===== src/rtl/mips16_pkg.sv =====
// Shared MIPS16 pipeline definitions: datapath widths and the
// execute-result buffer occupancy encoding.
package mips16_pkg;

    localparam int DATA_W = 32;
    localparam int CC_W   = 6;
    localparam int RD_W   = 4;

    typedef enum logic [1:0] {
        EMPTY = 2'd0,
        ONE   = 2'd1,
        TWO   = 2'd2
    } buf_state_t;

endpackage


===== src/rtl/ex_result_buf.sv =====
// Two-entry (main + skid) buffer between the ALU and write-back stages.
// Define EX_RESULT_BUF_STATS_EN to build the 16-bit retired-transfer counter.
//
// Handshake: a transfer happens on a rising edge where valid && ready.
// in_ready depends only on registered state, never on out_ready.
// Once out_valid is high, the presented fields hold until out_ready takes them.
module ex_result_buf
    import mips16_pkg::*;
#(
    parameter int DATA_W = mips16_pkg::DATA_W,
    parameter int CC_W   = mips16_pkg::CC_W,
    parameter int RD_W   = mips16_pkg::RD_W
) (
    input  logic              clk,
    input  logic              rst_n,
    input  logic              flush,
    input  logic              in_valid,
    output logic              in_ready,
    input  logic [DATA_W-1:0] alu_out,
    input  logic [CC_W-1:0]   cond_code,
    input  logic [RD_W-1:0]   rd_addr,
    input  logic              wr_en,
    output logic              out_valid,
    input  logic              out_ready,
    output logic [DATA_W-1:0] out_data,
    output logic [CC_W-1:0]   out_cc,
    output logic [RD_W-1:0]   out_rd,
    output logic              out_wr_en,
    output logic [CC_W-1:0]   cc_reg,
    output logic [15:0]       xfer_cnt,
    output logic [1:0]        state_dbg
);

    buf_state_t        state_q;
    logic [DATA_W-1:0] main_data, skid_data;
    logic [CC_W-1:0]   main_cc,   skid_cc;
    logic [RD_W-1:0]   main_rd,   skid_rd;
    logic              main_wr,   skid_wr;
    logic              in_xfer, out_xfer;

    assign in_ready  = (state_q != TWO);
    assign out_valid = (state_q != EMPTY);
    assign in_xfer   = in_valid && in_ready;
    assign out_xfer  = out_valid && out_ready;

    assign out_data  = main_data;
    assign out_cc    = main_cc;
    assign out_rd    = main_rd;
    assign out_wr_en = main_wr;
    assign state_dbg = state_q;

    always_ff @(posedge clk or negedge rst_n) begin
        if (!rst_n) begin
            state_q   <= EMPTY;
            main_data <= '0;
            main_cc   <= '0;
            main_rd   <= '0;
            main_wr   <= 1'b0;
            skid_data <= '0;
            skid_cc   <= '0;
            skid_rd   <= '0;
            skid_wr   <= 1'b0;
            cc_reg    <= '0;
        end else begin
            // A retirement in a flush cycle is still architecturally visible.
            if (out_xfer)
                cc_reg <= main_cc;

            if (flush) begin
                state_q <= EMPTY;
            end else begin
                case (state_q)
                    EMPTY: begin
                        if (in_xfer) begin
                            main_data <= alu_out;
                            main_cc   <= cond_code;
                            main_rd   <= rd_addr;
                            main_wr   <= wr_en;
                            state_q   <= ONE;
                        end
                    end
                    ONE: begin
                        case ({in_xfer, out_xfer})
                            2'b10: begin
                                skid_data <= alu_out;
                                skid_cc   <= cond_code;
                                skid_rd   <= rd_addr;
                                skid_wr   <= wr_en;
                                state_q   <= TWO;
                            end
                            2'b01: state_q <= EMPTY;
                            2'b11: begin
                                main_data <= alu_out;
                                main_cc   <= cond_code;
                                main_rd   <= rd_addr;
                                main_wr   <= wr_en;
                            end
                            default: ;
                        endcase
                    end
                    TWO: begin
                        if (out_xfer) begin
                            main_data <= skid_data;
                            main_cc   <= skid_cc;
                            main_rd   <= skid_rd;
                            main_wr   <= skid_wr;
                            state_q   <= ONE;
                        end
                    end
                    default: state_q <= EMPTY;
                endcase
            end
        end
    end

`ifdef EX_RESULT_BUF_STATS_EN
    logic [15:0] cnt_q;

    always_ff @(posedge clk or negedge rst_n) begin
        if (!rst_n)
            cnt_q <= '0;
        else if (out_xfer)
            cnt_q <= cnt_q + 16'd1;
    end

    assign xfer_cnt = cnt_q;
`else
    assign xfer_cnt = '0;
`endif

endmodule


===== config.mk =====
export PLATFORM = asap7
export DESIGN_NAME = ex_result_buf
export DESIGN_NICKNAME = d
export VERILOG_FILES = /design/src/rtl/mips16_pkg.sv /design/src/rtl/ex_result_buf.sv
export SDC_FILE = /design/constraint.sdc
export NUM_CORES = 1
export LEC_CHECK = 0
export BUFFER_PORTS_ARGS = -buffer_cell BUFx4_ASAP7_75t_R
export CAP_MARGIN = 5
export CORE_MARGIN = 2
export CORE_UTILIZATION = 55
export CORNER = BC
export DETAILED_ROUTE_END_ITERATION = 16
export PLACE_DENSITY = 0.91
export SLEW_MARGIN = 20
export SYNTH_ARGS = -nofsm -noshare
export SYNTH_HDL_FRONTEND = slang
export SYNTH_SLANG_ARGS = --single-unit

===== constraint.sdc =====
# times in ps, capacitances in fF
create_clock -name clk -period 430 [get_ports clk]
set_input_delay 21.5 -clock clk [delete_from_list [all_inputs] [get_ports clk]]
set_output_delay 21.5 -clock clk [all_outputs]
set_load 5 [all_outputs]

==> results of run 1 <==
==> cell usage in the layout, fill, tap and decap left out, drive strengths merged <==
cell type | Yosys | layout
OAI21 | 1 | 1
DFFASRHQN | 94 | 94
NOR2 | 45 | 45
NAND2 | 7 | 7
AND3 | 44 | 44
BUF | 55 | 175
OR3 | 1 | 1
AND4 | 1 | 1
INV | 97 | 99
AOI21 | 43 | 43
TIEHI | 1 | 94
OA22 | 1 | 1
TIELO | 1 | 16
AO21 | 92 | 92
OA21 | 52 | 52
==> timing repair <==
action                                  4_1_cts  5_1_grt
hold endpoints to repair                     59       15
hold buffers                                 43       15
endpoints found under the setup margin        0        0
==> final cells by class <==
cell class	instances	area (um^2)
Sequential cell	94	35.6
Clock inverter	2	0.160
Tie cell	110	4.81
Tap cell	82	2.39
Clock buffer	14	1.60
Multi-Input combinational cell	287	27.4
Fill cell	610	35.2
Inverter	97	4.27
Timing Repair Buffer	161	14.7
==> worst min path at each step <==
| stage | start | end | slack (ps) |
|---|---|---|---|
| finish | rst_n | cc_reg[4] | -8 |
| global route | rd_addr[0] | skid_rd[0] | -0.2 |
| CTS | alu_out[15] | skid_data[15] | 0.3 |
| detailed placement | alu_out[21] | skid_data[21] | 43 |
| global placement | alu_out[13] | skid_data[13] | 43 |
| floorplan | rst_n | cc_reg[0] | 5 |
==> power groups by stage <==
| stage | logic [mW] | registers (mW) | clock network (mW) |
|---|---|---|---|
| after global placement | 0.367 | 0.471 | 0 |
| final | 0.384 | 0.465 | 0.202 |
| after floorplan | 0.281 | 0.465 | 0 |
| after global routing | 0.401 | 0.469 | 0.212 |
| after detailed placement | 0.372 | 0.473 | 0 |
| after CTS | 0.382 | 0.464 | 0.203 |
==> cells by family after synthesis <==
group	count (synthesis)	share of synthesized area, %
simple gates	98	12.1
flops	94	49.0
other cells	2	0.120
compound gates	189	25.6
buf+inv	152	13.2
==> layer usage <==
layer / part of all wire, % / vias to the layer above / track usage, %
M1: - / 2031 / -
M7: 0 / - / 0
M3: 51 / 422 / 15.7
M2: 33 / 2807 / 17.1
M6: 0 / 0 / 0
M4: 12 / 80 / 2.75
M5: 4.3 / 0 / 2.66
==> worst register-to-register path: stages, from the launching register on <==
cell         delay, ps
DFFASRHQNx1         63
NAND2x2             21
OA22x2              61
NOR2x2             122
AOI21x1             41
==> stage by stage <==
| step | worst slack, ps | power (mW) | util [%] | hold WS (ps) |
|---|---|---|---|---|
| final | 93.3 | 1.05 | 72.1 | -7.93 |
| after global placement | 131 | 0.839 | 67.4 | 42.7 |
| after detailed placement | 126 | 0.846 | 67.4 | 42.7 |
| after global routing | 81.0 | 1.08 | 72.1 | -0.230 |
| after floorplan | 255 | 0.746 | - | 4.60 |
| after CTS | 94.0 | 1.05 | 71.3 | 0.257 |
==> flow_summary.json, run 1 <==
{
  "arrival_ps": 315,
  "maxCapViolCount": 0,
  "die_area_um2": 240,
  "post-place-cells": 773,
  "ir_drop_mv": 3.60,
  "area_growth_pct": 25.2,
  "grt_pass1_wl_um": 2500,
  "chipHeight_um": 15.5,
  "grt_usage_pct": 7.81,
  "clkSinkCount": 94,
  "maxSlewHeadroom_pct": 28.5,
  "path_depth": 3,
  "io_pins": 117,
  "synth_seq_cells": 94,
  "worstReg2RegEnd": "out_cc[0]",
  "synth_top_area_share_pct": 49.0,
  "hpwl_um": 1070,
  "cts_tree": "done",
  "wl_m2_um": 520,
  "layout-drive-gt1-share_pct": 30.8,
  "worst_setup_path_start_kind": "flip-flop",
  "r2r_start": "state_dbg[1]",
  "max_freq_mhz": 2970,
  "insertion_delay_ps": 48,
  "drc": 0,
  "report.final.slew_viol_count": 0,
  "synth.most_common_cell": "INVx1",
  "firstDrtPassIters": 4,
  "syn_area_um2": 72.7,
  "critical_path_required_ps": 409,
  "seqPwrFrac_pct": 44.2,
  "yosysUniqueCellTypes": 22,
  "synth_flop_cell": "DFFASRHQNx1",
  "vias": 5340,
  "finalHoldViolations": 4,
  "die_w_um": 15.5,
  "status": "finished, violations left",
  "slowest_delay_ps": 89,
  "fin_cells": 847,
  "crit_path_max_fanout": 46,
  "coreArea_um2": 126,
  "powerDensity_nw_per_um2": 11500,
  "placed_area_um2": 85.0,
  "swShare_pct": 34.1,
  "cts_setup_buffers": 0,
  "wl_m4_um": 191,
  "syn_inst": 535,
  "crit_start": "state_dbg[1]",
  "cts-buffers-inserted": 9,
  "clock-root-buffer": "BUFx4",
  "internal_power_uw": 692,
  "violations": "hold timing",
  "setup_viol": 0,
  "final_nets": 808,
  "crit_type": "reg -> out",
  "start_util_pct": 57.6,
  "clock_skew_ps": 2.75,
  "finalSetupTns_ps": 0,
  "synth_common_cells": "95 x INVx1, 94 x DFFASRHQNx1, 92 x AO21x1",
  "cp_top_family": "buffers and inverters",
  "clkSlewWorstSetupHoldPaths_ps": 20,
  "hold_slack_ps": -7.93,
  "post-route-period-util_pct": 78.3,
  "slowest_stage": "NAND2x2",
  "grt_pass1_vias": 4944,
  "wl_um": 1580,
  "clkPwrFrac_pct": 19.2,
  "ff2ff_setup_slack_ps": 106,
  "clk_path_buf_depth": 2,
  "ant_nets": 0,
  "wl_per_cell_um": 1.87,
  "seq_area_frac_synth_pct": 49.0,
  "syn_avg_cell_area_um2": 0.136,
  "port_buffers": 100,
  "switchingPower_uw": 359,
  "p_leak_nw": 43.4,
  "routabilityCongestion": 0.562,
  "period_minus_slack_ps": 337,
  "worst_pin_slew_ps": 229,
  "crit_chain": "INVx2 > NAND2x2 > BUFx4",
  "yosys_warnings": 1,
  "ys_async_sr_fraction_pct": 100,
  "cp_num_buf_inv": 2,
  "grt_max_degree": 95,
  "postLayoutCellArea_um2": 91.0,
  "combPwrFrac_pct": 36.6,
  "rsz0062_at_grt": "no",
  "viasPerCell": 6.30,
  "gr-total-overflow": 0,
  "drt_iter0_markers": 154,
  "reg2reg_depth": 4,
  "hp-class": "in -> async",
  "row_count": 41,
  "crit_path_end": "in_ready",
  "cts.repair.resized": 0,
  "worstSetupEndpointType": "output port",
  "yosys.area.top_type": "DFFASRHQNx1",
  "antenna_cells": 0,
  "cts_max_level": 3,
  "synth_area_leaders": "DFFASRHQNx1 49%, AO21x1 11%, OA21x2 7.3%",
  "wl_m3_um": 801
}
Power figures use the tool's default switching activity.
==> run 2: changes to the inputs <==
==> constraint.sdc (replaced) <==
# times in ps, capacitances in fF
create_clock -name clk -period 310 [get_ports clk]
set_input_delay 15.5 -clock clk [delete_from_list [all_inputs] [get_ports clk]]
set_output_delay 15.5 -clock clk [all_outputs]
set_load 5 [all_outputs]
==> run 2 against run 1 <==
Net effect:
- the flow still finishes with violations (hold timing)
- global-route usage is 0.62 points higher
- final cell count grew 4.1%
- critical path depth unchanged
- die area stayed put
- design area grew 2.9%
- sequential cell count unchanged
- critical path type unchanged
- largest power group unchanged
==> flow_summary.json, run 2 (synthesis results as in run 1) <==
{
  "drc": 0,
  "worst_pin_slew_ps": 319,
  "hpwl_um": 1120,
  "clkSlewWorstSetupHoldPaths_ps": 20,
  "gr-total-overflow": 0,
  "grt_usage_pct": 8.43,
  "wl_um": 1680,
  "finalHoldViolations": 8,
  "cts_max_level": 3,
  "maxSlewHeadroom_pct": 0.201,
  "placed_area_um2": 85.7,
  "vias": 5643,
  "coreArea_um2": 126,
  "clkSinkCount": 94,
  "rsz0062_at_grt": "no",
  "period_minus_slack_ps": 238,
  "crit_type": "reg -> out",
  "wl_per_cell_um": 1.90,
  "violations": "hold timing",
  "report.final.slew_viol_count": 0,
  "final_cell_mix": "109 x BUFx4, 95 x INVx1, 94 x DFFASRHQNx1, 94 x TIEHIx1, 92 x AO21x1",
  "antenna_cells": 0,
  "critical_path_required_ps": 295,
  "finalPower_mw": 1.44,
  "status": "finished, violations left",
  "firstDrtPassIters": 4,
  "final_common_cell": "BUFx4",
  "finalSetupTns_ps": 0,
  "place_ws_ps": 93.1,
  "cts_tree": "done",
  "worst_setup_path_start_kind": "flip-flop",
  "setup_viol": 0,
  "clock-root-buffer": "BUFx4",
  "clock_skew_ps": 3.44,
  "final_nets": 843,
  "ant_nets": 0,
  "final.fill_count": 575,
  "start_util_pct": 57.6,
  "postLayoutCellArea_um2": 93.6,
  "port_buffers": 100,
  "grt_pass1_vias": 5460,
  "arrival_ps": 223,
  "cts-buffers-inserted": 9,
  "clk_path_buf_depth": 2,
  "post-route-period-util_pct": 76.9,
  "routabilityCongestion": 0.591,
  "powerDensity_nw_per_um2": 15400,
  "max_freq_mhz": 4200,
  "area_growth_pct": 28.8,
  "die_area_um2": 240,
  "cts_setup_buffers": 0,
  "insertion_delay_ps": 49,
  "maxCapViolCount": 0,
  "drt_iter0_markers": 146,
  "layout-drive-gt1-share_pct": 33.9,
  "setup_slack_ps": 71.6,
  "viasPerCell": 6.40,
  "die_w_um": 15.5,
  "chipHeight_um": 15.5,
  "hp-class": "in -> async",
  "worstSetupEndpointType": "output port",
  "hold_slack_ps": -19.2,
  "grt_max_degree": 95,
  "grt_pass1_wl_um": 2700,
  "crit_path_max_fanout": 31,
  "row_count": 41,
  "io_pins": 117,
  "ir_drop_mv": 5.04,
  "p_leak_nw": 45.3
}
run 2: layer usage:
layer / routed length [um] / track usage, %
M7: 0 / 0
M6: 0 / 0
M5: 82 / 3.23
M4: 183 / 2.06
M3: 887 / 18.5
M2: 527 / 17.1
run 2: worst paths after layout:
kind / start / endpoint / slack [ps] / cells past startpoint
max in group asynchronous: rst_n / skid_cc[4] / 227 / 2
min reg2reg: out_data[24] / out_data[24] / 49 / 2
min: rst_n / out_data[3] / -19 / 2
max reg2reg: state_dbg[0] / state_dbg[1] / 91 / 6
max: state_dbg[0] / in_ready / 72 / 3
min in group clk: alu_out[26] / out_data[26] / 5 / 5
run 2: stage by stage:
step           instances  utilization (%)
2_1_floorplan        643                -
3_3_place_gp         778             67.9
3_5_place_dp         778             67.9
4_1_cts              881             74.2
5_1_grt              882             74.2
6_report             882             74.2
run 2: worst max-delay path, cell delays in order, from the launching register on:
cell and delay [ps]:
DFFASRHQNx1 54, BUFx3 39, NAND2x2 41, BUFx4 34
run 2: power by group:
part	leakage, nW	switching [mW]	internal [mW]	total [mW]
clock	1.13	0.157	0.0943	0.251
combinational	32.9	0.275	0.269	0.544
sequential	11.3	0.0776	0.569	0.647
run 2: final cells by class:
| cell class | count | area, um^2 | area share, % |
|---|---|---|---|
| sequential | 94 | 35.6 | 38.1 |
| clock inverter | 6 | 0.437 | 0.467 |
| clock buffer | 10 | 1.09 | 1.17 |
| tie | 110 | 4.81 | 5.14 |
| inverter | 97 | 4.27 | 4.56 |
| tap | 82 | 2.39 | 2.55 |
| multi-input combinational | 287 | 27.4 | 29.3 |
| timing repair buffer | 196 | 17.6 | 18.8 |
run 2: timing repair:
action / 4_1_cts / 5_1_grt
endpoints found under the hold margin: 87 / 3
hold buffers: 87 / 1
gates resized for setup: 0 / 0
